$ cat config.mk
export PLATFORM = ihp-sg13g2
export DESIGN_NAME = uart_copi_tx_arbiter
export DESIGN_NICKNAME = d
export VERILOG_FILES = /design/src/rtl/uart_copi_tx_arbiter.sv
export SDC_FILE = /design/constraint.sdc
export NUM_CORES = 1
export LEC_CHECK = 0
export ABC_AREA = 1
export BUFFER_PORTS_ARGS = -buffer_cell sg13g2_buf_2
export CORE_UTILIZATION = 50
export DETAILED_ROUTE_END_ITERATION = 8
export PLACE_DENSITY = 0.9
export SLEW_MARGIN = 40
export SYNTH_ARGS = -nofsm -noshare
export SYNTH_HDL_FRONTEND = slang
export SYNTH_SLANG_ARGS = --single-unit
$ cat constraint.sdc
create_clock -name CLK -period 1.5 [get_ports CLK]
set_input_delay 0.075 -clock CLK [delete_from_list [all_inputs] [get_ports CLK]]
set_output_delay 0.075 -clock CLK [all_outputs]
set_load 0.05 [all_outputs]
$ cat src/rtl/uart_copi_tx_arbiter.sv
// Round-robin arbiter sharing one uart_copi transmitter between N_REQ byte requesters.
// Optional watchdog on LAUNCH/WAIT_DONE is enabled by defining UART_COPI_ARB_TIMEOUT_EN.
module uart_copi_tx_arbiter #(
    parameter int N_REQ          = 4,
    parameter int ID_W           = 2,
    parameter int TIMEOUT_CYCLES = 64
) (
    input  logic                 CLK,
    input  logic                 RESET,
    input  logic [N_REQ-1:0]     REQ_VALID,
    input  logic [8*N_REQ-1:0]   REQ_DATA,
    output logic [N_REQ-1:0]     REQ_READY,
    input  logic [1:0]           TX_STATE,
    output logic [7:0]           TX_DATA,
    output logic                 TX_START,
    output logic                 BUSY,
    output logic [ID_W-1:0]      GRANT_ID,
    output logic                 TIMEOUT_ERR
);

    localparam int SW = ID_W + 1;

    if (ID_W != $clog2(N_REQ) || N_REQ < 2 || N_REQ > 8 ||
        TIMEOUT_CYCLES < 1 || TIMEOUT_CYCLES > 255) begin : g_bad_cfg
        $error("uart_copi_tx_arbiter: illegal parameter combination");
    end

    typedef enum logic [1:0] {
        IDLE,
        LAUNCH,
        WAIT_DONE
    } state_t;

    state_t          state;
    logic [ID_W-1:0] ptr;
    logic [ID_W-1:0] next_ptr;
    logic            tx_idle;
    logic            found;
    logic [ID_W-1:0] win;
    logic [ID_W-1:0] cand;
    logic [SW-1:0]   sum;
    logic [7:0]      win_data;

    assign tx_idle  = (TX_STATE == 2'b00) || (TX_STATE == 2'b11);
    assign next_ptr = (GRANT_ID == ID_W'(N_REQ - 1)) ? '0 : GRANT_ID + 1'b1;

    // Search upward from ptr, wrapping past N_REQ-1, first set bit wins.
    always_comb begin
        found = 1'b0;
        win   = '0;
        sum   = '0;
        cand  = '0;
        for (int unsigned off = 0; off < N_REQ; off++) begin
            sum = {1'b0, ptr} + SW'(off);
            if (sum >= SW'(N_REQ)) begin
                sum = sum - SW'(N_REQ);
            end
            cand = sum[ID_W-1:0];
            if (!found && REQ_VALID[cand]) begin
                found = 1'b1;
                win   = cand;
            end
        end
    end

    always_comb begin
        win_data = '0;
        for (int unsigned i = 0; i < N_REQ; i++) begin
            if (win == ID_W'(i)) begin
                win_data = REQ_DATA[8*i +: 8];
            end
        end
    end

`ifdef UART_COPI_ARB_TIMEOUT_EN
    logic [7:0] wd_cnt;
    logic       leaving;
    logic       abort;

    assign leaving = ((state == LAUNCH) && (TX_STATE == 2'b10)) ||
                     ((state == WAIT_DONE) && tx_idle);
    // A normal exit on the same cycle as expiry takes precedence over the abort.
    assign abort   = (state != IDLE) && !leaving && ((wd_cnt + 8'd1) == 8'(TIMEOUT_CYCLES));
`else
    assign TIMEOUT_ERR = 1'b0;
`endif

    always_ff @(posedge CLK) begin
        if (!RESET) begin
            state     <= IDLE;
            ptr       <= '0;
            REQ_READY <= '0;
            TX_DATA   <= '0;
            TX_START  <= 1'b0;
            BUSY      <= 1'b0;
            GRANT_ID  <= '0;
`ifdef UART_COPI_ARB_TIMEOUT_EN
            TIMEOUT_ERR <= 1'b0;
            wd_cnt      <= '0;
`endif
        end else begin
            REQ_READY <= '0;
            case (state)
                IDLE: begin
                    if (found && tx_idle) begin
                        TX_DATA        <= win_data;
                        GRANT_ID       <= win;
                        REQ_READY[win] <= 1'b1;
                        TX_START       <= 1'b1;
                        BUSY           <= 1'b1;
                        state          <= LAUNCH;
                    end
                end
                LAUNCH: begin
                    if (TX_STATE == 2'b10) begin
                        TX_START <= 1'b0;
                        state    <= WAIT_DONE;
                    end
                end
                WAIT_DONE: begin
                    if (tx_idle) begin
                        BUSY  <= 1'b0;
                        ptr   <= next_ptr;
                        state <= IDLE;
                    end
                end
                default: begin
                    TX_START <= 1'b0;
                    BUSY     <= 1'b0;
                    state    <= IDLE;
                end
            endcase
`ifdef UART_COPI_ARB_TIMEOUT_EN
            TIMEOUT_ERR <= 1'b0;
            if (state == IDLE || leaving || abort) begin
                wd_cnt <= '0;
            end else begin
                wd_cnt <= wd_cnt + 8'd1;
            end
            if (abort) begin
                TX_START    <= 1'b0;
                TIMEOUT_ERR <= 1'b1;
                BUSY        <= 1'b0;
                ptr         <= next_ptr;
                state       <= IDLE;
            end
`endif
        end
    end

endmodule

==> results of run 1 <==
==> worst paths after layout <==
path	startpoint	endpoint	slack (ns)	cells past startpoint
worst min register to register	TX_START	TX_START	0.31	2
worst min-delay path	RESET	GRANT_ID[0]	0.09	3
worst max-delay path	ptr[0]	TX_DATA[0]	0.09	12
worst max register to register	ptr[0]	TX_DATA[0]	0.09	12
==> registers in the layout (all words and copies together), names as in the netlist <==
signal,cells
BUSY,1
state,2
TX_DATA,8
ptr,2
REQ_READY,4
TX_START,1
GRANT_ID,2
==> critical path, cell delays in order (launching register included) <==
cell             delay, ns
sg13g2_dfrbpq_2       0.23
sg13g2_buf_1          0.11
sg13g2_xor2_1         0.16
sg13g2_nor2_2         0.07
sg13g2_nor2_2         0.08
sg13g2_nand3_1        0.11
sg13g2_nand3_1        0.08
sg13g2_buf_4          0.13
sg13g2_buf_8          0.08
sg13g2_nand3_1        0.08
sg13g2_nand3_1        0.07
sg13g2_nor2b_1        0.04
sg13g2_nor2b_1        0.05
==> routing by layer <==
layer / track usage, % / up-vias / part of all wire, %
Metal1: - / 900 / -
Metal2: 19.85 / 756 / 58
Metal3: 10.87 / 76 / 37
Metal4: 0 / 0 / 4.9
Metal5: 0 / - / 0
==> layout make-up <==
type	instances	area, um2
Multi-Input combinational cell	166	1464
Fill cell	254	1323
Sequential cell	20	983.4
Timing Repair Buffer	85	787.5
Tie cell	21	152.4
Inverter	20	116.1
Clock buffer	5	72.58
==> through the flow <==
| stage | hold WS (ns) | setup slack (ns) |
|---|---|---|
| floorplan | 0.1621 | 0.2074 |
| global placement | 0.2784 | 0.1032 |
| detailed placement | 0.2830 | 0.04267 |
| CTS | 0.07906 | 0.01791 |
| global route | 0.08495 | -0.03532 |
| finish | 0.08591 | 0.08604 |
==> cells by family (layout without fill, tap and decap cells) <==
group	after synthesis	count (layout)	synth area share, %
and+or+nand+nor	133	133	42.05
AOI/OAI and AO/OA	29	29	10.03
buffers and inverters	28	110	7.815
DFF	20	20	37.34
xor gates and xnor gates	4	4	2.213
other	2	21	0.5533
==> power groups by stage <==
stage	Clock, mW	Sequential, mW	Combinational (mW)
floorplan	0	0.888	0.192
global placement	0	0.814	0.383
detailed placement	0	0.815	0.389
CTS	0.248	0.806	0.392
global route	0.269	0.811	0.474
finish	0.241	0.807	0.435
==> cells in the final DEF (no fill, tap or decap) <==
| cell | n |
|---|---|
| sg13g2_a21oi_1 | 22 |
| sg13g2_buf_1 | 21 |
| sg13g2_buf_2 | 59 |
| sg13g2_buf_4 | 7 |
| sg13g2_buf_8 | 3 |
| sg13g2_dfrbpq_1 | 18 |
| sg13g2_dfrbpq_2 | 2 |
| sg13g2_inv_1 | 18 |
| sg13g2_inv_2 | 1 |
| sg13g2_inv_4 | 1 |
| sg13g2_nand2_1 | 45 |
| sg13g2_nand2_2 | 8 |
| sg13g2_nand2b_1 | 1 |
| sg13g2_nand3_1 | 37 |
| sg13g2_nand4_1 | 2 |
| sg13g2_nor2_1 | 11 |
| sg13g2_nor2_2 | 7 |
| sg13g2_nor2b_1 | 18 |
| sg13g2_nor2b_2 | 2 |
| sg13g2_nor3_1 | 2 |
| sg13g2_o21ai_1 | 7 |
| sg13g2_tiehi | 20 |
| sg13g2_tielo | 1 |
| sg13g2_xnor2_1 | 3 |
| sg13g2_xor2_1 | 1 |
==> timing repair <==
item	4_1_cts	5_1_grt
resized for setup	0	24
setup endpoints to repair	0	12
setup buffers	0	14
endpoints found under the hold margin	0	0
==> flow_results.xml, run 1 <==
<?xml version="1.0" encoding="UTF-8"?>
<metrics>
  <group name="global_routing">
    <metric name="grt_antenna_before_repair" unit="">0</metric>
    <metric name="grt_pass1_wl" unit="mm">9.525</metric>
    <metric name="track_usage" unit="%">7.403</metric>
    <metric name="globalRouteOverflowTotal" unit="">0</metric>
    <metric name="vias_in_the_first_global_route" unit="">1626</metric>
    <metric name="grt_start_max_net_pins" unit="">9</metric>
  </group>
  <group name="cts">
    <metric name="tritoncts.num_buffers" unit="">5</metric>
    <metric name="clock_slew_seen_by_the_registers_of_the_worst_setup_and_hold_paths" unit="ns">0.04</metric>
    <metric name="clock-sinks" unit="">20</metric>
    <metric name="tritoncts" unit="">built</metric>
    <metric name="ctsRootBufferMaster" unit="">sg13g2_buf_4</metric>
    <metric name="ctsHtreeMaxLevel" unit="">2</metric>
    <metric name="max_buffers_root_to_sink" unit="">2</metric>
    <metric name="clock_latency" unit="ns">0.19</metric>
    <metric name="hold_buffers" unit="">0</metric>
  </group>
  <group name="final_layout">
    <metric name="final_core_utilization" unit="%">73.00</metric>
    <metric name="layout-area-overhead-vs-synth" unit="%">36.31</metric>
    <metric name="layout-drive-gt1-share" unit="%">28.39</metric>
    <metric name="insertedDiodeCount" unit="">0</metric>
    <metric name="final_design_area_no_fill" unit="mm2">0.003576</metric>
    <metric name="finalNonFillerCells" unit="">317</metric>
    <metric name="design.final.nets" unit="">359</metric>
  </group>
  <group name="synthesis">
    <metric name="synth_cell_types" unit="">23</metric>
    <metric name="ys.warnings.count" unit="">1</metric>
    <metric name="synthTopCellsByCount" unit="">sg13g2_nand2_1 (52), sg13g2_nand3_1 (37), sg13g2_a21oi_1 (22)</metric>
    <metric name="post_synth_inst_count" unit="">216</metric>
    <metric name="dominantRegCellSynth" unit="">sg13g2_dfrbpq_1</metric>
    <metric name="postSynthRegisterBits" unit="">20</metric>
    <metric name="synth.cell_area" unit="mm2">0.002624</metric>
    <metric name="postSynthAreaPerCell" unit="um2">12.15</metric>
    <metric name="seq_area_frac_synth" unit="%">37.34</metric>
    <metric name="post-synth-top-area-fraction" unit="%">37.34</metric>
    <metric name="synth.most_common_cell" unit="">sg13g2_nand2_1</metric>
    <metric name="top_cells_by_area_synth" unit="">sg13g2_dfrbpq_1 (37%), sg13g2_nand2_1 (14%), sg13g2_nand3_1 (13%)</metric>
    <metric name="netlist.top_cell.by_area" unit="">sg13g2_dfrbpq_1</metric>
  </group>
  <group name="floorplan">
    <metric name="die_h" unit="um">107.4</metric>
    <metric name="top_level_ports" unit="">57</metric>
    <metric name="die-area" unit="mm2">0.01154</metric>
    <metric name="die_width" unit="um">107.4</metric>
    <metric name="core_area" unit="mm2">0.004899</metric>
    <metric name="tap-cell-count" unit="">0</metric>
    <metric name="floorplan.initialDensity" unit="%">53.56</metric>
    <metric name="placement_rows" unit="">18</metric>
  </group>
  <group name="placement">
    <metric name="portBuffers" unit="">55</metric>
    <metric name="placedInstanceArea" unit="mm2">0.003297</metric>
    <metric name="gpl.final_weighted_congestion" unit="">0.5278</metric>
    <metric name="place_inst" unit="">298</metric>
    <metric name="place_hpwl" unit="mm">4.902</metric>
  </group>
  <group name="timing">
    <metric name="worst-slew-pin-transition" unit="ns">0.1608</metric>
    <metric name="layout_worst_path_cycle_share" unit="%">94.26</metric>
    <metric name="report.final.hold_viol_count" unit="">0</metric>
    <metric name="final-setup-viol-count" unit="">0</metric>
    <metric name="slew_headroom" unit="%">93.59</metric>
    <metric name="timing.clock.skew" unit="ns">0.007937</metric>
    <metric name="max_clock_freq" unit="MHz">707.2</metric>
    <metric name="fin_crit" unit="ns">1.414</metric>
    <metric name="drv_slew" unit="">0</metric>
    <metric name="fanout_violations" unit="">0</metric>
    <metric name="timing.setup.tns" unit="ns">0</metric>
  </group>
  <group name="power_and_ir_drop">
    <metric name="power_report.internal_total" unit="mW">1.084</metric>
    <metric name="p_leak" unit="nW">102.1</metric>
    <metric name="power_frac_comb" unit="%">29.3</metric>
    <metric name="vdd.ir_drop.worst" unit="mV">3.297</metric>
    <metric name="pwr-share-clk" unit="%">16.3</metric>
    <metric name="post-layout-total-power" unit="mW">1.483</metric>
    <metric name="switchingPower" unit="mW">0.3992</metric>
    <metric name="power.share.sequential" unit="%">54.4</metric>
    <metric name="powerDensity" unit="mW/mm2">414.7</metric>
    <metric name="p_sw_share" unit="%">26.91</metric>
  </group>
  <group name="route">
    <metric name="wl_metal3" unit="mm">2.410</metric>
    <metric name="vias" unit="">1732</metric>
    <metric name="antenna_violating_nets_post_route" unit="">0</metric>
    <metric name="drt_pass1_iterations" unit="">4</metric>
    <metric name="detail_route.iter0.violations" unit="">161</metric>
    <metric name="wl_metal2" unit="mm">3.706</metric>
    <metric name="average_vias_per_placed_instance" unit="">5.464</metric>
    <metric name="metal4RoutedLength" unit="um">318</metric>
    <metric name="route.detailed.drc" unit="">0</metric>
    <metric name="post_drt_wl_per_cell" unit="um">20.30</metric>
    <metric name="totalWireLength" unit="mm">6.435</metric>
  </group>
  <group name="status">
    <metric name="outcome" unit="">finished clean</metric>
  </group>
  <group name="worst_setup_path">
    <metric name="setup.worst_path.start_class" unit="">register</metric>
    <metric name="worst-setup-path-type" unit="">reg -&gt; reg</metric>
    <metric name="crit_required" unit="ns">1.57</metric>
    <metric name="crit_path_max_fanout" unit="">7</metric>
    <metric name="wp_data_arrival" unit="ns">1.49</metric>
    <metric name="end_kind" unit="">register</metric>
  </group>
  <group name="min_path">
    <metric name="worst_hold_path_type" unit="">in -&gt; reg</metric>
  </group>
  <group name="job">
    <metric name="cap_viol_max_count" unit="">0</metric>
  </group>
</metrics>
Power figures use the tool's default switching activity.
==> run 2, diff against run 1 <==
--- a/config.mk
+++ b/config.mk
@@ -7,7 +7,6 @@
 export LEC_CHECK = 0
-export ABC_AREA = 1
 export BUFFER_PORTS_ARGS = -buffer_cell sg13g2_buf_2
-export CORE_UTILIZATION = 50
+export CORE_UTILIZATION = 45
 export DETAILED_ROUTE_END_ITERATION = 8
-export PLACE_DENSITY = 0.9
+export PLACE_DENSITY = 0.87
 export SLEW_MARGIN = 40
==> constraint.sdc (replaced) <==
create_clock -name CLK -period 1.5 [get_ports CLK]
set_input_delay 0.225 -clock CLK [delete_from_list [all_inputs] [get_ports CLK]]
set_output_delay 0.225 -clock CLK [all_outputs]
set_load 0.05 [all_outputs]
==> flow_results.xml, run 2 <==
<?xml version="1.0" encoding="UTF-8"?>
<metrics>
  <group name="status">
    <metric name="outcome" unit="">finished clean</metric>
  </group>
  <group name="timing">
    <metric name="timing.clock.skew" unit="ns">0.007611</metric>
    <metric name="grt_setup_unrepaired" unit="">false</metric>
    <metric name="worst-slew-pin-transition" unit="ns">0.3097</metric>
    <metric name="fanout_violations" unit="">0</metric>
    <metric name="layout_worst_path_cycle_share" unit="%">90.75</metric>
    <metric name="worst_hold_slack" unit="ns">0.2214</metric>
    <metric name="drv_slew" unit="">0</metric>
    <metric name="timing.setup.tns" unit="ns">0</metric>
    <metric name="slew_headroom" unit="%">87.65</metric>
    <metric name="max_clock_freq" unit="MHz">734.6</metric>
    <metric name="report.final.hold_viol_count" unit="">0</metric>
    <metric name="final-setup-viol-count" unit="">0</metric>
    <metric name="fin_crit" unit="ns">1.361</metric>
  </group>
  <group name="final_layout">
    <metric name="layout.cells.most_common_list" unit="">sg13g2_buf_2 (62), sg13g2_dfrbpq_1 (20), sg13g2_tiehi (20)</metric>
    <metric name="largest_register_ff_count" unit="">8</metric>
    <metric name="commonest_non_fill_non_tap_cell_in_the_layout" unit="">sg13g2_buf_2</metric>
    <metric name="layout-area-overhead-vs-synth" unit="%">32.15</metric>
    <metric name="num-fill-cells" unit="">238</metric>
    <metric name="layout-drive-gt1-share" unit="%">33.33</metric>
    <metric name="registers.top_by_ff_count" unit="">TX_DATA</metric>
    <metric name="biggestRegsByFlops" unit="">TX_DATA: 8 flops, REQ_READY: 4 flops</metric>
    <metric name="design.final.nets" unit="">246</metric>
    <metric name="final_core_utilization" unit="%">63.62</metric>
    <metric name="insertedDiodeCount" unit="">0</metric>
  </group>
  <group name="power_and_ir_drop">
    <metric name="switchingPower" unit="mW">0.2817</metric>
    <metric name="power_frac_comb" unit="%">21.4</metric>
    <metric name="p_leak" unit="nW">112.6</metric>
    <metric name="pwr-share-clk" unit="%">14.3</metric>
    <metric name="power_report.internal_total" unit="mW">0.9477</metric>
    <metric name="p_sw_share" unit="%">22.91</metric>
    <metric name="power.share.sequential" unit="%">64.3</metric>
    <metric name="powerDensity" unit="mW/mm2">444.4</metric>
    <metric name="vdd.ir_drop.worst" unit="mV">2.324</metric>
  </group>
  <group name="synthesis">
    <metric name="synth_cell_types" unit="">27</metric>
    <metric name="synth.cell_area" unit="mm2">0.002094</metric>
    <metric name="combinational_family_with_the_most_area_after_synthesis" unit="">simple AND/OR/NAND/NOR gates</metric>
    <metric name="postSynthAreaPerCell" unit="um2">17.45</metric>
    <metric name="postSynthRegisterBits" unit="">20</metric>
    <metric name="post-synth-top-area-fraction" unit="%">46.80</metric>
    <metric name="seq_area_frac_synth" unit="%">46.80</metric>
    <metric name="synth.most_common_cell" unit="">sg13g2_dfrbpq_1</metric>
    <metric name="yosys-mux-area-fraction" unit="%">15.77</metric>
    <metric name="netlist.top_cell.by_area" unit="">sg13g2_dfrbpq_1</metric>
    <metric name="top_cells_by_area_synth" unit="">sg13g2_dfrbpq_1 (47%), sg13g2_mux2_1 (14%), sg13g2_nand2_1 (5.9%)</metric>
    <metric name="ys.warnings.count" unit="">1</metric>
    <metric name="synth-simple-area-share" unit="%">19.07</metric>
    <metric name="post_synth_inst_count" unit="">120</metric>
    <metric name="synthTopCellsByCount" unit="">sg13g2_dfrbpq_1 (20), sg13g2_nand2_1 (17), sg13g2_mux2_1 (16)</metric>
    <metric name="dominantRegCellSynth" unit="">sg13g2_dfrbpq_1</metric>
    <metric name="synth-compound-area-share" unit="%">10.99</metric>
    <metric name="synth_xor_xnor_area_share" unit="%">1.387</metric>
  </group>
  <group name="route">
    <metric name="post_drt_wl_per_cell" unit="um">23.23</metric>
    <metric name="drt_pass1_iterations" unit="">4</metric>
    <metric name="totalWireLength" unit="mm">4.738</metric>
    <metric name="antenna_violating_nets_post_route" unit="">0</metric>
    <metric name="detail_route.iter0.violations" unit="">43</metric>
    <metric name="vias" unit="">1065</metric>
    <metric name="average_vias_per_placed_instance" unit="">5.221</metric>
    <metric name="route.detailed.drc" unit="">0</metric>
  </group>
  <group name="worst_setup_path">
    <metric name="wp_data_arrival" unit="ns">1.44</metric>
    <metric name="crit_path_max_fanout" unit="">8</metric>
    <metric name="end_kind" unit="">register</metric>
    <metric name="crit_required" unit="ns">1.58</metric>
    <metric name="worst-setup-path-type" unit="">reg -&gt; reg</metric>
    <metric name="setup.worst_path.start_class" unit="">register</metric>
  </group>
  <group name="floorplan">
    <metric name="die_h" unit="um">103.2</metric>
    <metric name="die_width" unit="um">103.2</metric>
    <metric name="placement_rows" unit="">17</metric>
    <metric name="die-area" unit="mm2">0.01065</metric>
    <metric name="floorplan.initialDensity" unit="%">48.14</metric>
    <metric name="tap-cell-count" unit="">0</metric>
    <metric name="top_level_ports" unit="">57</metric>
    <metric name="core_area" unit="mm2">0.004349</metric>
  </group>
  <group name="global_routing">
    <metric name="track_usage" unit="%">6.610</metric>
    <metric name="grt_use_metal2" unit="%">18.01</metric>
    <metric name="grt_pass1_wl" unit="mm">7.574</metric>
    <metric name="groute.layer.metal3.usage" unit="%">9.542</metric>
    <metric name="grt-busiest-layer" unit="">Metal2</metric>
    <metric name="vias_in_the_first_global_route" unit="">1124</metric>
    <metric name="metal4_usage" unit="%">0.04593</metric>
    <metric name="grt_start_max_net_pins" unit="">9</metric>
    <metric name="grt_antenna_before_repair" unit="">0</metric>
    <metric name="globalRouteOverflowTotal" unit="">0</metric>
  </group>
  <group name="cts">
    <metric name="max_buffers_root_to_sink" unit="">2</metric>
    <metric name="hold_buffers" unit="">0</metric>
    <metric name="tritoncts.num_buffers" unit="">5</metric>
    <metric name="clock_latency" unit="ns">0.19</metric>
    <metric name="ctsRootBufferMaster" unit="">sg13g2_buf_2</metric>
    <metric name="cts.repair.resized" unit="">0</metric>
    <metric name="cts_post_setup_buffers_inserted" unit="">0</metric>
    <metric name="ctsHtreeMaxLevel" unit="">2</metric>
    <metric name="tritoncts" unit="">built</metric>
    <metric name="clock_slew_seen_by_the_registers_of_the_worst_setup_and_hold_paths" unit="ns">0.06</metric>
    <metric name="clock-sinks" unit="">20</metric>
  </group>
  <group name="placement">
    <metric name="place_hpwl" unit="mm">4.048</metric>
    <metric name="gpl.final_weighted_congestion" unit="">0.5209</metric>
    <metric name="portBuffers" unit="">55</metric>
  </group>
  <group name="job">
    <metric name="cap_viol_max_count" unit="">0</metric>
  </group>
  <group name="min_path">
    <metric name="worst_hold_path_type" unit="">in -&gt; reg</metric>
  </group>
</metrics>
==> run 2: changes by cell type after synthesis, moves of 4 or more <==
cell / previous run / this run
sg13g2_a22oi_1: 0 / 10
sg13g2_nand2_1: 52 / 17
sg13g2_o21ai_1: 7 / 2
sg13g2_inv_1: 18 / 6
sg13g2_mux2_1: 0 / 16
sg13g2_nand3_1: 37 / 1
sg13g2_nor2b_1: 18 / 2
sg13g2_and2_1: 0 / 4
sg13g2_nor3_1: 2 / 7
sg13g2_nor2_1: 15 / 6
sg13g2_a21oi_1: 22 / 7
==> run 2: critical path, cell delays in order (launching register included) <==
cell and delay, ns:
sg13g2_dfrbpq_1 0.24, sg13g2_mux2_1 0.18, sg13g2_a221oi_1 0.25, sg13g2_buf_2 0.22
sg13g2_mux2_2 0.20, sg13g2_a22oi_1 0.08, sg13g2_nand2_1 0.07
==> run 2: per-layer routing <==
layer | wire length, um | up-vias | part of all wire (%)
Metal2 | 2656 | 457 | 56
Metal5 | 0 | - | 0
Metal4 | 86 | 2 | 1.8
Metal1 | - | 581 | -
Metal3 | 1994 | 25 | 42
==> run 2: layout make-up <==
| cell class | instances | area [um2] | area share, % |
|---|---|---|---|
| Multi-Input combinational cell | 88 | 988.9 | 35.74 |
| Tie cell | 21 | 152.4 | 5.508 |
| Timing Repair Buffer | 64 | 567.9 | 20.52 |
| Inverter | 6 | 32.66 | 1.180 |
| Sequential cell | 20 | 979.8 | 35.41 |
| Clock buffer | 5 | 45.36 | 1.639 |
==> run 2: kinds of logic after synthesis <==
kind of cell,Yosys count
compound gates,22
xor+xnor,2
buf+inv,10
flops,20
mux,18
other cells,2
simple gates,46
==> run 2: worst paths after layout <==
kind | from | to | slack, ns | cells after the start
max | ptr[1] | TX_DATA[7] | 0.14 | 6
min | RESET | REQ_READY[0] | 0.22 | 3
max reg2reg | ptr[1] | TX_DATA[7] | 0.14 | 6
min reg2reg | state[1] | state[0] | 0.33 | 1
==> run 2: power groups by stage <==
stage / combinational [mW] / clock, mW / sequential (mW)
floorplan: 0.116 / 0 / 0.862
global placement: 0.253 / 0 / 0.801
detailed placement: 0.262 / 0 / 0.802
CTS: 0.263 / 0.184 / 0.790
global route: 0.286 / 0.207 / 0.792
finish: 0.263 / 0.176 / 0.790
==> run 2: per-stage QoR <==
stage / power, mW / worst slack [ns] / std cells / cell area, um2
floorplan: 0.9772 / 0.2573 / 139 / 2232
global placement: 1.054 / 0.1809 / 199 / 2722
detailed placement: 1.064 / 0.1206 / 199 / 2722
CTS: 1.236 / 0.1207 / 204 / 2767
global route: 1.284 / 0.005537 / 204 / 2767
finish: 1.230 / 0.1387 / 204 / 2767
